===== src/rtl/fp_defs.sv =====
// Shared definitions for the floating-point arithmetic cores.
package fp_defs;

  typedef enum logic [2:0] {
    IDLE  = 3'd0,
    ALIGN = 3'd1,
    ADD   = 3'd2,
    NORM  = 3'd3,
    ROUND = 3'd4
  } fp_state_t;

  localparam int FLG_INV = 3;
  localparam int FLG_OVF = 2;
  localparam int FLG_UNF = 1;
  localparam int FLG_INX = 0;

  function automatic int fp_bias(input int exp_w);
    return (1 << (exp_w - 1)) - 1;
  endfunction

  function automatic logic [63:0] fp_qnan(
    input int exp_w,
    input int man_w
  );
    logic [63:0] r;
    r = ((64'd1 << exp_w) - 64'd1) << man_w;
    r = r | (64'd1 << (man_w - 1));
    return r;
  endfunction

endpackage


===== src/rtl/fp_lzc.sv =====
// Combinational leading-zero count; all-zero input gives WIDTH.
module fp_lzc #(
  parameter int WIDTH = 27,
  localparam int CW = $clog2(WIDTH + 1)
) (
  input  logic [WIDTH-1:0] din,
  output logic [CW-1:0]    cnt
);

  always_comb begin
    cnt = CW'(WIDTH);
    for (int i = 0; i < WIDTH; i++) begin
      if (din[i]) cnt = CW'(WIDTH - 1 - i);
    end
  end

endmodule


===== src/rtl/fp_addsub_rne.sv =====
// Multi-cycle IEEE-754 add/sub with round-to-nearest-even,
// flush-to-zero denormals and special-value bypass.
module fp_addsub_rne
  import fp_defs::*;
#(
  parameter int EXP = 8,
  parameter int MAN = 23
) (
  input  logic               clk,
  input  logic               rst,
  input  logic               strt,
  input  logic               op,
  input  logic [EXP+MAN:0]   a,
  input  logic [EXP+MAN:0]   b,
  output logic [EXP+MAN:0]   out,
  output logic               valid,
  output logic               busy,
  output logic [3:0]         flags
);

  localparam int W   = EXP + MAN + 1;
  localparam int FW  = MAN + 4;
  localparam int SW  = MAN + 5;
  localparam int XW  = EXP + 2;
  localparam int CW  = $clog2(FW + 1);
  localparam int SHW = $clog2(FW);
  localparam int EMAXI = (1 << EXP) - 1;
  localparam logic [W-1:0]   QNAN = W'(fp_qnan(EXP, MAN));
  localparam logic [EXP-1:0] EMAX = '1;

  fp_state_t state;

  logic           c_sa, c_sb;
  logic [EXP-1:0] c_ea, c_eb;
  logic [MAN-1:0] c_ma, c_mb;

  logic           sp;
  logic [W-1:0]   sp_out;
  logic [3:0]     sp_flg;

  logic           r_sign, r_sub;
  logic [XW-1:0]  r_exp;
  logic [FW-1:0]  r_big, r_sml, r_m;
  logic [SW-1:0]  r_sum;

  logic a_max, b_max, a_nan, b_nan, a_snan, b_snan;
  logic a_inf, b_inf, a_zero, b_zero, a_ge;

  assign a_max  = c_ea == EMAX;
  assign b_max  = c_eb == EMAX;
  assign a_nan  = a_max && (|c_ma);
  assign b_nan  = b_max && (|c_mb);
  assign a_snan = a_nan && !c_ma[MAN-1];
  assign b_snan = b_nan && !c_mb[MAN-1];
  assign a_inf  = a_max && !(|c_ma);
  assign b_inf  = b_max && !(|c_mb);
  assign a_zero = c_ea == '0;
  assign b_zero = c_eb == '0;
  assign a_ge   = {c_ea, c_ma} >= {c_eb, c_mb};

  logic [EXP-1:0]  e_big, e_sml, d;
  logic [MAN-1:0]  m_big, m_sml;
  logic            s_big;
  logic [SHW-1:0]  sh;
  logic [2*FW-1:0] wide;
  logic [FW-1:0]   sml_al;
  logic            sp_n;
  logic [W-1:0]    sp_o;
  logic [3:0]      sp_f;

  always_comb begin
    e_big = a_ge ? c_ea : c_eb;
    e_sml = a_ge ? c_eb : c_ea;
    m_big = a_ge ? c_ma : c_mb;
    m_sml = a_ge ? c_mb : c_ma;
    s_big = a_ge ? c_sa : c_sb;
    d     = e_big - e_sml;
    sh    = (d > EXP'(FW - 1)) ? SHW'(FW - 1) : SHW'(d);
    wide  = {1'b1, m_sml, 3'b000, FW'(0)} >> sh;
    sml_al = wide[2*FW-1:FW] |
             {{(FW-1){1'b0}}, |wide[FW-1:0]};
  end

  always_comb begin
    sp_n = 1'b1;
    sp_o = '0;
    sp_f = '0;
    if (a_nan || b_nan) begin
      sp_o = QNAN;
      sp_f[FLG_INV] = a_snan || b_snan;
    end else if (a_inf && b_inf && (c_sa != c_sb)) begin
      sp_o = QNAN;
      sp_f[FLG_INV] = 1'b1;
    end else if (a_inf) begin
      sp_o = {c_sa, EMAX, {MAN{1'b0}}};
    end else if (b_inf) begin
      sp_o = {c_sb, EMAX, {MAN{1'b0}}};
    end else if (a_zero && b_zero) begin
      sp_o = {c_sa & c_sb, {(W-1){1'b0}}};
    end else if (a_zero) begin
      sp_o = {c_sb, c_eb, c_mb};
    end else if (b_zero) begin
      sp_o = {c_sa, c_ea, c_ma};
    end else begin
      sp_n = 1'b0;
    end
  end

  logic [SW-1:0] sum;
  assign sum = r_sub ? ({1'b0, r_big} - {1'b0, r_sml})
                     : ({1'b0, r_big} + {1'b0, r_sml});

  logic [CW-1:0] lz;
  logic          n_zero, n_unf;
  logic [FW-1:0] n_m;
  logic [XW-1:0] n_exp;

  fp_lzc #(.WIDTH(FW)) u_lzc (
    .din (r_sum[FW-1:0]),
    .cnt (lz)
  );

  assign n_zero = !(|r_sum);
  // Normalising past exponent 1 would leave a denormal: flush it.
  assign n_unf  = !r_sum[SW-1] && (XW'(lz) >= r_exp);

  always_comb begin
    if (r_sum[SW-1]) begin
      n_m   = r_sum[SW-1:1] | {{(FW-1){1'b0}}, r_sum[0]};
      n_exp = r_exp + XW'(1);
    end else begin
      n_m   = r_sum[FW-1:0] << lz;
      n_exp = r_exp - XW'(lz);
    end
  end

  logic           up, ovf;
  logic [MAN+1:0] mr;
  logic [XW-1:0]  rexp;
  logic [MAN-1:0] man_r;
  logic [W-1:0]   rnd_out;
  logic [3:0]     rnd_flg;

  always_comb begin
    up    = r_m[2] & (r_m[1] | r_m[0] | r_m[3]);
    mr    = {1'b0, r_m[FW-1:3]} + {{(MAN+1){1'b0}}, up};
    rexp  = r_exp + {{(XW-1){1'b0}}, mr[MAN+1]};
    man_r = mr[MAN+1] ? mr[MAN:1] : mr[MAN-1:0];
    ovf   = rexp >= XW'(EMAXI);
    rnd_flg = '0;
    rnd_flg[FLG_OVF] = ovf;
    rnd_flg[FLG_INX] = ovf | r_m[2] | r_m[1] | r_m[0];
    if (ovf) rnd_out = {r_sign, EMAX, {MAN{1'b0}}};
    else     rnd_out = {r_sign, rexp[EXP-1:0], man_r};
  end

  always_ff @(posedge clk or negedge rst) begin
    if (!rst) begin
      state  <= IDLE;
      out    <= '0;
      flags  <= '0;
      valid  <= 1'b0;
      busy   <= 1'b0;
      c_sa   <= 1'b0;
      c_sb   <= 1'b0;
      c_ea   <= '0;
      c_eb   <= '0;
      c_ma   <= '0;
      c_mb   <= '0;
      sp     <= 1'b0;
      sp_out <= '0;
      sp_flg <= '0;
      r_sign <= 1'b0;
      r_sub  <= 1'b0;
      r_exp  <= '0;
      r_big  <= '0;
      r_sml  <= '0;
      r_sum  <= '0;
      r_m    <= '0;
    end else begin
      valid <= 1'b0;
      case (state)
        IDLE: begin
          if (strt) begin
            c_sa  <= a[W-1];
            c_ea  <= a[W-2:MAN];
            c_ma  <= a[MAN-1:0];
            c_sb  <= b[W-1] ^ op;
            c_eb  <= b[W-2:MAN];
            c_mb  <= b[MAN-1:0];
            busy  <= 1'b1;
            state <= ALIGN;
          end
        end
        ALIGN: begin
          sp     <= sp_n;
          sp_out <= sp_o;
          sp_flg <= sp_f;
          r_sign <= s_big;
          r_sub  <= c_sa != c_sb;
          r_exp  <= XW'(e_big);
          r_big  <= {1'b1, m_big, 3'b000};
          r_sml  <= sml_al;
          state  <= ADD;
        end
        ADD: begin
          r_sum <= sum;
          state <= NORM;
        end
        NORM: begin
          if (!sp) begin
            if (n_zero) begin
              sp     <= 1'b1;
              sp_out <= '0;
              sp_flg <= '0;
            end else if (n_unf) begin
              sp     <= 1'b1;
              sp_out <= {r_sign, {(W-1){1'b0}}};
              sp_flg <= 4'b0011;
            end else begin
              r_m   <= n_m;
              r_exp <= n_exp;
            end
          end
          state <= ROUND;
        end
        ROUND: begin
          out   <= sp ? sp_out : rnd_out;
          flags <= sp ? sp_flg : rnd_flg;
          valid <= 1'b1;
          busy  <= 1'b0;
          state <= IDLE;
        end
        default: state <= IDLE;
      endcase
    end
  end

endmodule


===== config.mk =====
export PLATFORM = asap7
export DESIGN_NAME = fp_addsub_rne
export DESIGN_NICKNAME = d
export VERILOG_FILES = /design/src/rtl/fp_defs.sv /design/src/rtl/fp_lzc.sv /design/src/rtl/fp_addsub_rne.sv
export SDC_FILE = /design/constraint.sdc
export NUM_CORES = 1
export LEC_CHECK = 0
export BUFFER_PORTS_ARGS = -buffer_cell BUFx2_ASAP7_75t_R
export CAP_MARGIN = 0
export CORE_MARGIN = 2
export CORE_UTILIZATION = 29
export CORNER = TC
export CTS_BUF_LIST = BUFx4_ASAP7_75t_R BUFx8_ASAP7_75t_R BUFx16f_ASAP7_75t_R
export DETAILED_ROUTE_END_ITERATION = 7
export GPL_TIMING_DRIVEN = 0
export PLACE_DENSITY = 0.48
export SKIP_LAST_GASP = 1
export SLEW_MARGIN = 20
export SYNTH_ARGS = -nofsm -noshare
export SYNTH_HDL_FRONTEND = slang
export SYNTH_SLANG_ARGS = --single-unit

===== constraint.sdc =====
# times in ps, capacitances in fF
create_clock -name clk -period 900 [get_ports clk]
set_input_delay 180 -clock clk [delete_from_list [all_inputs] [get_ports clk]]
set_output_delay 180 -clock clk [all_outputs]
set_load 1 [all_outputs]

==> summary.txt, run 1 <==
Min path
  • Hold Crit Class: reg2reg
  • Min-Delay Path Depth: 1
  • Hold_sp: out[26]
  • WHS Endpoint: out[26]

Drt
  • Drt drc: 0
  • Total vias in the final route: 25399
  • Post-DR wirelength/cell: 3.18 um
  • Via density: around 8.2
  • First-pass DRT Iterations: 6
  • Initial DRC Count: 676
  • Antenna-violating nets left: 0
  • Routed Wire Length: 9.87 mm

Finish
  • Final instance area: 344 um2
  • Most common cell after layout, fill and taps aside: BUFx2
  • # diodes: 0
  • Fin nets: 2859
  • Share of cells above drive strength 1: 34.1%
  • Area growth, synth to finish: 11.9%
  • Commonest non-fill, non-tap cells in the layout: 287 x BUFx2, 265 x AO21x1, 258 x DFFASRHQNx1, 258 x TIEHIx1, 219 x INVx1

Setup path
  • Arr. time, crit path: between 900 and 1000 ps
  • CP max-delay cell: DFFASRHQNx1
  • Reg2reg start: c_ea[4]
  • Setup CP Type: reg2reg
  • Worst Reg-to-Reg Cells: 19
  • Max incr delay on CP: 83 ps
  • WP data required: 981 ps
  • Reg2reg end: r_sml[0]
  • Critical-path cell list: XNOR2x2, AND4x1, AND4x1, AND3x1, AND5x2, AOI211x1, BUFx2, OA21x2, NOR2x1, AOI211x1, OR4x1, BUFx6f, AO32x1, AOI221x1, AO222x2, OA21x2, AND5x1, AND5x1, OAI22x1
  • Startpoint types: register
  • Worst setup EP type: register
  • Worst reg-to-reg setup slack: about 36 ps
  • Critical Path Fanout Max: 10

Clock tree
  • Worst-Skew Late Latency: 94 ps
  • Clock root buffer: BUFx8
  • # hold bufs at CTS: 0
  • CTS Sinks: 258
  • Clock buffer depth: 3
  • Clock slew at reported path FFs: 16 ps
  • Gates resized, CTS repair: 0
  • CTS tree: done
  • H-tree depth: 1
  • Num CTS Buffers: 18
  • Postcts setup bufs: 0

Yosys
  • YS warnings: 1
  • Post-Syn Area: 308 um2
  • Share of the synthesized area in the top cell type: 31.8%
  • Sequential share of the synthesized area: 31.8%
  • Post-synth top area cell: DFFASRHQNx1
  • Post-synthesis cell type count: 42
  • FFs w/ async S/R, synth: 100%
  • Post-synthesis register bit count: 258
  • Largest family of logic cells by synthesized area: compound AO/OA/AOI/OAI gates
  • Adder-cell share of the synthesized area: 1.90%
  • Compound-Gate Fraction of Synth Area: 30.4%
  • Area contributors post-synth: DFFASRHQNx1 32%, AO21x1 7.5%, AND2x2 4.7%
  • Cell count after synthesis: around 2400
  • Mean Syn Cell Area: 0.128 um2
  • Post-synthesis simple-gate area fraction: roughly 22%
  • Xor and xnor area share after synthesis: 5.57%
  • Ys flop type: DFFASRHQNx1

Floorplan
  • Die area: 1340 um2
  • Die Ht: 36.6 um
  • Core area: approximately 1100 um2
  • Die Wd: about 37 um
  • Row cnt: 120
  • I/O Pins: 106
  • Starting Density: 29.2%

STA
  • RSZ-0062 raised after global routing: no
  • Final period util: 96.1%
  • Max Slew Vio Count: 0
  • F_max: 1160 MHz
  • Min Hold Slack: 56.0 ps
  • Slew HR: 49.6%
  • Post-Route Setup TNS: 0 ps
  • Worst Tran Pin Value: 161 ps
  • Count of final setup violators: 0
  • Crit path time final: 864 ps
  • Hold Violations, Final: 0
  • Skew final: 10.6 ps

Placed design
  • Post-DP HPWL: 7.90 mm
  • GPL Wtd Cong: between 0.6 and 0.7
  • Port-buffer cells: 105
  • Area after DPL: 337 um2

Outcome
  • Status: complete, no violations

Global route
  • First-pass GRT wire length: between 10 and 15 mm
  • Largest net degree at the start of global routing: 86
  • Total grt overflow: 0
  • Total GRT Usage: 8.39%
  • Vias in the first global route: roughly 22000

Flow run
  • Total of max-cap violations: 0
flip-flops by register name (all words and copies together), names as in the netlist, 2 cells and up:
signal and count:
sp_flg 2, r_exp 10, out 32, sp_out 32, r_sum 28, r_big 24, c_eb 8, state 3
r_sml 27, c_ea 8, c_ma 23, flags 4, c_mb 23, r_m 27
cell usage after synthesis, types with 6 or more instances:
| cell type | count |
|---|---|
| XNOR2x2 | 80 |
| BUFx3 | 14 |
| MAJx2 | 40 |
| AND3x1 | 105 |
| OAI22x1 | 27 |
| AND4x1 | 37 |
| DFFASRHQNx1 | 258 |
| AO22x1 | 34 |
| BUFx2 | 183 |
| AO221x1 | 45 |
| XOR2x2 | 27 |
| NOR2x1 | 73 |
| OA21x2 | 114 |
| OR4x1 | 23 |
| AOI211x1 | 21 |
| OR2x2 | 49 |
| OAI21x1 | 75 |
| AO211x2 | 6 |
| AO32x1 | 31 |
| AND5x1 | 15 |
| OR5x1 | 7 |
| OR3x1 | 110 |
| AO31x2 | 6 |
| NOR3x1 | 8 |
| AOI22x1 | 12 |
| OA22x2 | 11 |
| INVx1 | 219 |
| AND2x2 | 164 |
| NAND2x1 | 161 |
| AO21x1 | 265 |
| OA211x2 | 100 |
| AOI21x1 | 51 |
final cells by class:
| type | count | area [um2] |
|---|---|---|
| well taps | 301 | 8.78 |
| flip-flops and latches | 258 | 97.8 |
| plain buffers | 199 | 14.9 |
| clock buffers | 24 | 6.39 |
| inverters | 219 | 9.58 |
| repair buffers | 108 | 9.07 |
| fillers | 5120 | 709 |
| clock inverters | 8 | 1.17 |
| multi-input cells | 1726 | 186 |
| tie cells | 258 | 11.3 |
logic make-up after synthesis:
logic type | after synthesis
buffers and inverters | 418
XOR/XNOR | 107
AO/OA/AOI/OAI | 819
adder cells (fa/ha/maj) | 43
AND/OR/NAND/NOR | 757
flip-flops | 258
other | 1
per-stage QoR:
step | utilization (%) | cells | setup WS (ps)
floorplan | - | 2660 | 150
global placement | 31.9 | 3066 | 45.3
detailed placement | 32.0 | 3069 | 49.7
CTS | 32.7 | 3101 | 37.5
global route | 32.7 | 3101 | 11.6
finish | 32.7 | 3101 | 35.5
per-layer routing:
layer	up-vias	global-route usage, %	wire length, um
M1	8997	-	-
M2	14591	20.1	3940
M3	1644	17.5	4870
M4	167	1.59	801
M5	0	1.46	254
M6	0	0	0
M7	-	0.00411	0
how the worst max path moves through the flow:
stage             from  endpoint  depth (start not counted)
2_1_floorplan   r_m[4]    out[7]                         19
3_3_place_gp   c_ea[4]  r_sml[0]                         19
3_5_place_dp   c_ea[4]  r_sml[0]                         19
4_1_cts        c_ea[4]  r_sml[0]                         19
5_1_grt        c_ea[4]  r_sml[0]                         20
6_report       c_ea[4]  r_sml[0]                         19
worst max-delay path, delay by kind of cell (launching register included):
kind	cells	cell delay (ps)
XOR/XNOR	1	49
flip-flops	1	83
AO/OA/AOI/OAI	8	286
buffers and inverters	2	95
AND/OR/NAND/NOR	8	332
Power of run 1 is left out: the tool's default activity adds up to more than one toggle a clock period on the data nets, which glitch-free logic cannot reach.
==> run 2, diff against run 1 <==
--- a/config.mk
+++ b/config.mk
@@ -14,8 +14,8 @@
 export DETAILED_ROUTE_END_ITERATION = 7
 export GPL_TIMING_DRIVEN = 0
 export PLACE_DENSITY = 0.48
+export REMOVE_ABC_BUFFERS = 1
 export SKIP_LAST_GASP = 1
-export SLEW_MARGIN = 20
 export SYNTH_ARGS = -nofsm -noshare
 export SYNTH_HDL_FRONTEND = slang
 export SYNTH_SLANG_ARGS = --single-unit
==> run 2 against run 1 <==
Against the previous run:
- fmax is 3.4% lower
- sequential share of layout area is 0.58 points higher
- global-route usage is 0.59 points lower
- via count is 4.0% lower
- design area is 2.0% lower
- die area stayed put
- hold slack worse by 1.3 ps
- critical endpoint unchanged
==> summary.txt, run 2 (synthesis results as in run 1) <==
Placed design
  • Post-DP HPWL: 6.90 mm (-13%)
  • Port-buffer cells: 105 (unchanged)
  • Pre-CTS setup slack: -188 ps (-238 ps)
  • GPL Wtd Cong: 0.585 (-5.0%)
  • Area after DPL: 327 um2 (-3.1%)
  • Placed Cells: 2895 (-5.7%)

Setup path
  • Crit path top cell by count: BUFx6f
  • Top delay family on crit path: simple AND/OR/NAND/NOR gates
  • Reg2reg start: c_ea[4]
  • Startpoint types: register
  • Worst Path Buf+Inv: 3 (+1)
  • Max incr delay on CP: 79 ps (-4 ps)
  • Worst reg-to-reg setup slack: 5 ps (-31 ps)
  • Worst setup EP type: register
  • Setup CP Type: reg2reg
  • Critical Path Fanout Max: 18 (+8)
  • CP max-delay cell: DFFASRHQNx1
  • Crit path to: r_sml[0]
  • Worst Reg-to-Reg Cells: 21 (+2)
  • Arr. time, crit path: 978 ps (+33 ps)
  • Crit. Startpoint: c_ea[4]
  • WP depth: 21 (+2)
  • Reg2reg end: r_sml[0]
  • WP data required: 983 ps (+2 ps)
  • Critical-path cell list: XNOR2x2, AND4x1, AND4x1, AND3x1, AND5x2, AOI211x1, BUFx6f, BUFx6f, BUFx6f, OA21x2, OA222x2, AO22x1, OR4x2, AND4x2, OA211x2, AOI221x1, AO222x2, OA21x2, AND5x1, AND5x1, OAI22x1

Finish
  • # diodes: 0 (unchanged)
  • Most common cell after layout, fill and taps aside: AO21x1
  • Share of cells above drive strength 1: 30.7% (-3.3 points)
  • Commonest non-fill, non-tap cells in the layout: 265 x AO21x1, 258 x DFFASRHQNx1, 258 x TIEHIx1
  • Final instance area: 338 um2 (-2.0%)
  • Area growth, synth to finish: 9.66%
  • Biggest regs: out (32), sp_out (32), r_sum (28)
  • Fin cells: 2956 (-4.7%)
  • Fin nets: 2715 (-5.0%)

STA
  • Count of final setup violators: 0 (unchanged)
  • RSZ-0062 raised after global routing: yes
  • Worst Tran Pin Value: 289 ps (+128 ps)
  • Final period util: 99.5% (+3.4 points)
  • Hold Violations, Final: 0 (unchanged)
  • Slew HR: 9.54% (-40 points)
  • Skew final: 11.3 ps (+0.739 ps)
  • Final worst setup slack: 4.72 ps (-30.8 ps)
  • F_max: 1120 MHz (-3.4%)
  • Crit path time final: 895 ps (+30.8 ps)
  • Max Slew Vio Count: 0 (unchanged)

Clock tree
  • CTS Sinks: 258 (unchanged)
  • Clock root buffer: BUFx8
  • Worst-Skew Late Latency: 96 ps (+2 ps)
  • CTS tree: done
  • Clock slew at reported path FFs: 22 ps (+6 ps)
  • # hold bufs at CTS: 0 (unchanged)
  • H-tree depth: 1 (unchanged)
  • Num CTS Buffers: 19 (+1)
  • Clock buffer depth: 3 (unchanged)

Global route
  • Largest net degree at the start of global routing: 91 (+5.8%)
  • Total GRT Usage: 7.80% (-0.59 points)
  • First-pass GRT wire length: 13.3 mm (-5.7%)
  • Total grt overflow: 0 (unchanged)
  • Vias in the first global route: 20828 (-3.8%)

Drt
  • First-pass DRT Iterations: 4 (-2)
  • Drt drc: 0 (unchanged)
  • Via density: 8.25 (+0.74%)
  • Routed Wire Length: 9.17 mm (-7.1%)
  • M4 wire length: 697 um (-13%)
  • M2 wire length: 3.79 mm (-3.8%)
  • Antenna-violating nets left: 0 (unchanged)
  • M3 WL: 4.45 mm (-8.8%)
  • Initial DRC Count: 668 (-1.2%)
  • Post-DR wirelength/cell: 3.10 um (-2.5%)
  • Total vias in the final route: 24391 (-4.0%)

Flow run
  • Total of max-cap violations: 0 (unchanged)

Min path
  • Hold Crit Class: reg2reg
  • Min-Delay Path Depth: 1 (unchanged)

Floorplan
  • Die Wd: 36.6 um (unchanged)
  • Die area: 1340 um2 (unchanged)
  • Starting Density: 29.2% (unchanged)
  • Die Ht: 36.6 um (unchanged)
  • I/O Pins: 106 (unchanged)
  • Core area: 1050 um2 (unchanged)
  • Row cnt: 120 (unchanged)

Outcome
  • Status: complete, no violations
==> run 2: cell types whose count changed in the layout (fill, tap and decap cells not counted), sizes merged <==
cell,change
AND4,+3
AO211,+2
BUF,-156
CKINVDC,-1
INV,+4
OR4,+3
==> run 2: cell type report <==
| type | instances | area [um2] |
|---|---|---|
| Inverter | 219 | 9.62 |
| Tie cell | 258 | 11.3 |
| Multi-Input combinational cell | 1734 | 187 |
| Timing Repair Buffer | 154 | 15.9 |
| Fill cell | 5027 | 716 |
| Tap cell | 301 | 8.78 |
| Clock buffer | 21 | 6.01 |
| Clock inverter | 11 | 1.25 |
| Sequential cell | 258 | 97.8 |
==> run 2: routing by layer <==
| metal | vias to the layer above | part of all wire, % | track usage, % |
|---|---|---|---|
| M1 | 8732 | - | - |
| M2 | 14228 | 41 | 19.1 |
| M7 | - | 0 | 0 |
| M5 | 0 | 2.6 | 1.31 |
| M3 | 1275 | 48 | 15.8 |
| M4 | 156 | 7.6 | 1.65 |
| M6 | 0 | 0 | 0 |
==> run 2: through the flow <==
stage / hold slack (ps) / setup TNS (ps) / util, %
2_1_floorplan: 53.0 / -2804 / -
3_3_place_gp: 55.3 / -7824 / 30.4
3_5_place_dp: 55.8 / -2389 / 31.0
4_1_cts: 55.7 / -3.05 / 31.9
5_1_grt: 57.6 / -9.11 / 32.1
6_report: 54.7 / 0 / 32.1
==> run 2: timing repair <==
item | CTS | global route
setup endpoints to repair | 30 | 3
gates resized for setup | 12 | 2
pin swaps | 7 | 1
setup buffers | 12 | 5
cloned | 8 | 0
==> run 2: how the worst min path moves through the flow <==
stage               to    start  slack, ps
2_1_floorplan  r_m[26]  r_m[26]         53
3_3_place_gp   r_m[26]  r_m[26]         55
3_5_place_dp   r_m[26]  r_m[26]         56
4_1_cts        r_m[26]  r_m[26]         56
5_1_grt        out[23]  out[23]         58
6_report       r_m[26]  r_m[26]         55
Power of run 2 is left out for the same reason.
==> run 3, diff against run 2 <==
--- a/config.mk
+++ b/config.mk
@@ -13,7 +13,7 @@
 export CTS_BUF_LIST = BUFx4_ASAP7_75t_R BUFx8_ASAP7_75t_R BUFx16f_ASAP7_75t_R
 export DETAILED_ROUTE_END_ITERATION = 7
 export GPL_TIMING_DRIVEN = 0
-export PLACE_DENSITY = 0.48
+export PLACE_DENSITY = 0.49
 export REMOVE_ABC_BUFFERS = 1
 export SKIP_LAST_GASP = 1
 export SYNTH_ARGS = -nofsm -noshare
==> constraint.sdc (replaced) <==
# times in ps, capacitances in fF
create_clock -name clk -period 800 [get_ports clk]
set_input_delay 160 -clock clk [delete_from_list [all_inputs] [get_ports clk]]
set_output_delay 160 -clock clk [all_outputs]
set_load 1 [all_outputs]
==> run 3 against run 2 <==
Against the previous run:
- hold slack better by 0.95 ps
- worst setup slack worse by 3.9 ps
- critical path depth is 1 higher
- clock-buffer cell count is 1 higher
- routed wire length is 0.39% higher
- sequential cell count stayed put
- clock skew is 1.9 ps lower
- design area is 1.7% higher
- final cell count is 2.0% higher
- first-iteration DRC count is 11% higher
==> summary.txt, run 3 (synthesis results as in run 1) <==
STA
  • Crit path time final: 799 ps (-96.1 ps)
  • Slew HR: 8.27% (-1.3 points)
  • Max Slew Vio Count: 0 (unchanged)
  • Skew final: 9.36 ps (-1.95 ps)
  • Final worst setup slack: 0.774 ps (-3.95 ps)
  • F_max: 1250 MHz (+12%)
  • Hold Violations, Final: 0 (unchanged)
  • RSZ-0062 raised after global routing: yes
  • Count of final setup violators: 0 (unchanged)
  • Final period util: 99.9% (+0.43 points)
  • Post-Route Setup TNS: 0 ps (unchanged)
  • Worst Tran Pin Value: 294 ps (+4.06 ps)

Drt
  • Post-DR wirelength/cell: 3.06 um (-1.5%)
  • Antenna-violating nets left: 0 (unchanged)
  • Total vias in the final route: 24757 (+1.5%)
  • Drt drc: 0 (unchanged)
  • First-pass DRT Iterations: 4 (unchanged)
  • Routed Wire Length: 9.21 mm (+0.39%)
  • Via density: 8.21 (-0.45%)
  • Initial DRC Count: 739 (+11%)

Clock tree
  • H-tree depth: 1 (unchanged)
  • Num CTS Buffers: 18 (-1)
  • Clock buffer depth: 3 (unchanged)
  • CTS Sinks: 258 (unchanged)
  • # hold bufs at CTS: 0 (unchanged)
  • Worst-Skew Late Latency: 92 ps (-4 ps)
  • CTS tree: done
  • Clock slew at reported path FFs: 16 ps (-6 ps)
  • Clock root buffer: BUFx8

Finish
  • # diodes: 0 (unchanged)
  • Fin nets: 2773 (+2.1%)
  • Most common cell after layout, fill and taps aside: AO21x1
  • Area growth, synth to finish: 11.6%
  • Final instance area: 343 um2 (+1.7%)
  • Fill cell count: 5035 (+0.16%)
  • Commonest non-fill, non-tap cells in the layout: 262 x AO21x1, 258 x DFFASRHQNx1, 258 x TIEHIx1
  • Biggest regs: out (32), sp_out (32), r_sum (28)
  • Share of cells above drive strength 1: 32.7% (+2.0 points)

Floorplan
  • Starting Density: 29.2% (unchanged)
  • I/O Pins: 106 (unchanged)
  • Die Wd: 36.6 um (unchanged)
  • Die area: 1340 um2 (unchanged)
  • Core area: 1050 um2 (unchanged)
  • Die Ht: 36.6 um (unchanged)
  • Row cnt: 120 (unchanged)

Global route
  • Total grt overflow: 0 (unchanged)
  • Vias in the first global route: 21313 (+2.3%)
  • Total GRT Usage: 7.82% (+0.014 points)
  • First-pass GRT wire length: 13.3 mm (+0.60%)
  • Largest net degree at the start of global routing: 95 (+4.4%)

Placed design
  • Area after DPL: 326 um2 (-0.17%)
  • Post-DP HPWL: 6.80 mm (-1.3%)
  • Port-buffer cells: 105 (unchanged)
  • GPL Wtd Cong: 0.591 (+1.1%)
  • Pre-CTS setup slack: -287 ps (-98.9 ps)

Setup path
  • CP max-delay cell: DFFASRHQNx1
  • Arr. time, crit path: 882 ps (-96 ps)
  • Max incr delay on CP: 67 ps (-12 ps)
  • WP data required: 883 ps (-100 ps)
  • Critical Path Fanout Max: 12 (-6)
  • Critical-path cell list: XNOR2x2, AND4x1, AND4x2, AND3x1, AND5x2, AOI211x1, BUFx6f, BUFx12f, OA21x2, OA222x2, AO22x1, OR4x2, BUFx3, BUFx6f, AND3x1, AO32x1, OAI21x1, AO22x2, OA22x2, AND5x1, AND5x1, OAI22x1
  • Reg2reg start: c_ea[4]
  • Setup CP Type: reg2reg
  • Worst setup EP type: register
  • Startpoint types: register
  • Crit. Startpoint: c_ea[4]

Min path
  • Hold_sp: r_m[26]
  • Hold Crit Class: reg2reg

Outcome
  • Status: complete, no violations

Flow run
  • Total of max-cap violations: 0 (unchanged)
## run 3: cell count changes in the layout (fill, tap and decap cells not counted), sizes merged
cell and change:
BUF +59, INV -3, CKINVDC +1, OA21 +1
## run 3: cell type report
type | instances | area (um2) | area share, %
repair buffers | 212 | 21.1 | 6.16
clock buffers | 22 | 5.89 | 1.72
multi-input cells | 1735 | 188 | 54.6
tie cells | 258 | 11.3 | 3.29
clock inverters | 9 | 1.31 | 0.382
flip-flops and latches | 258 | 97.8 | 28.5
well taps | 301 | 8.78 | 2.56
inverters | 219 | 9.68 | 2.82
## run 3: path summary, 6_finish.rpt
check                                 end  slack, ps  cells after the start
min in group asynchronous          out[7]         69                      1
worst min register to register    r_m[26]         56                      1
worst min-delay path              r_m[26]         56                      1
max in group asynchronous       r_big[13]        570                      2
worst max register to register   r_sml[0]        0.8                     22
worst max-delay path             r_sml[0]        0.8                     22
## run 3: metal layers
layer  GRT usage, %  vias up  routed length (um)
M7           0.0658        -                   9
M6           0.0134        2                   1
M5             1.24        2                 220
M4             1.71      150                 794
M3             15.8     1525                4480
M2             19.1    14229                3710
M1                -     8849                   -
## run 3: critical path, delay by kind of cell (launching register included)
kind / cells / cell delay, ps
AOI/OAI and AO/OA: 9 / 253
DFF: 1 / 67
and+or+nand+nor: 8 / 317
xor gates and xnor gates: 1 / 45
buffers and inverters: 4 / 96
## run 3: metrics by stage
| step | utilization, % | std cells | hold WS [ps] |
|---|---|---|---|
| final | 32.6 | 3014 | 55.7 |
| after global routing | 32.6 | 3014 | 56.9 |
| after CTS | 32.2 | 2975 | 55.6 |
| after detailed placement | 30.9 | 2892 | 55.7 |
| after global placement | 30.4 | 2867 | 55.2 |
| after floorplan | - | 2461 | 53.0 |
## run 3: timing repair
item                                    in CTS  in global routing
gates cloned                                 8                  2
setup buffers                               44                 33
hold endpoints to repair                     0                  0
pin swaps                                   11                 19
resized for setup                           25                 14
endpoints found under the setup margin     119                 38
Power of run 3 is left out for the same reason.
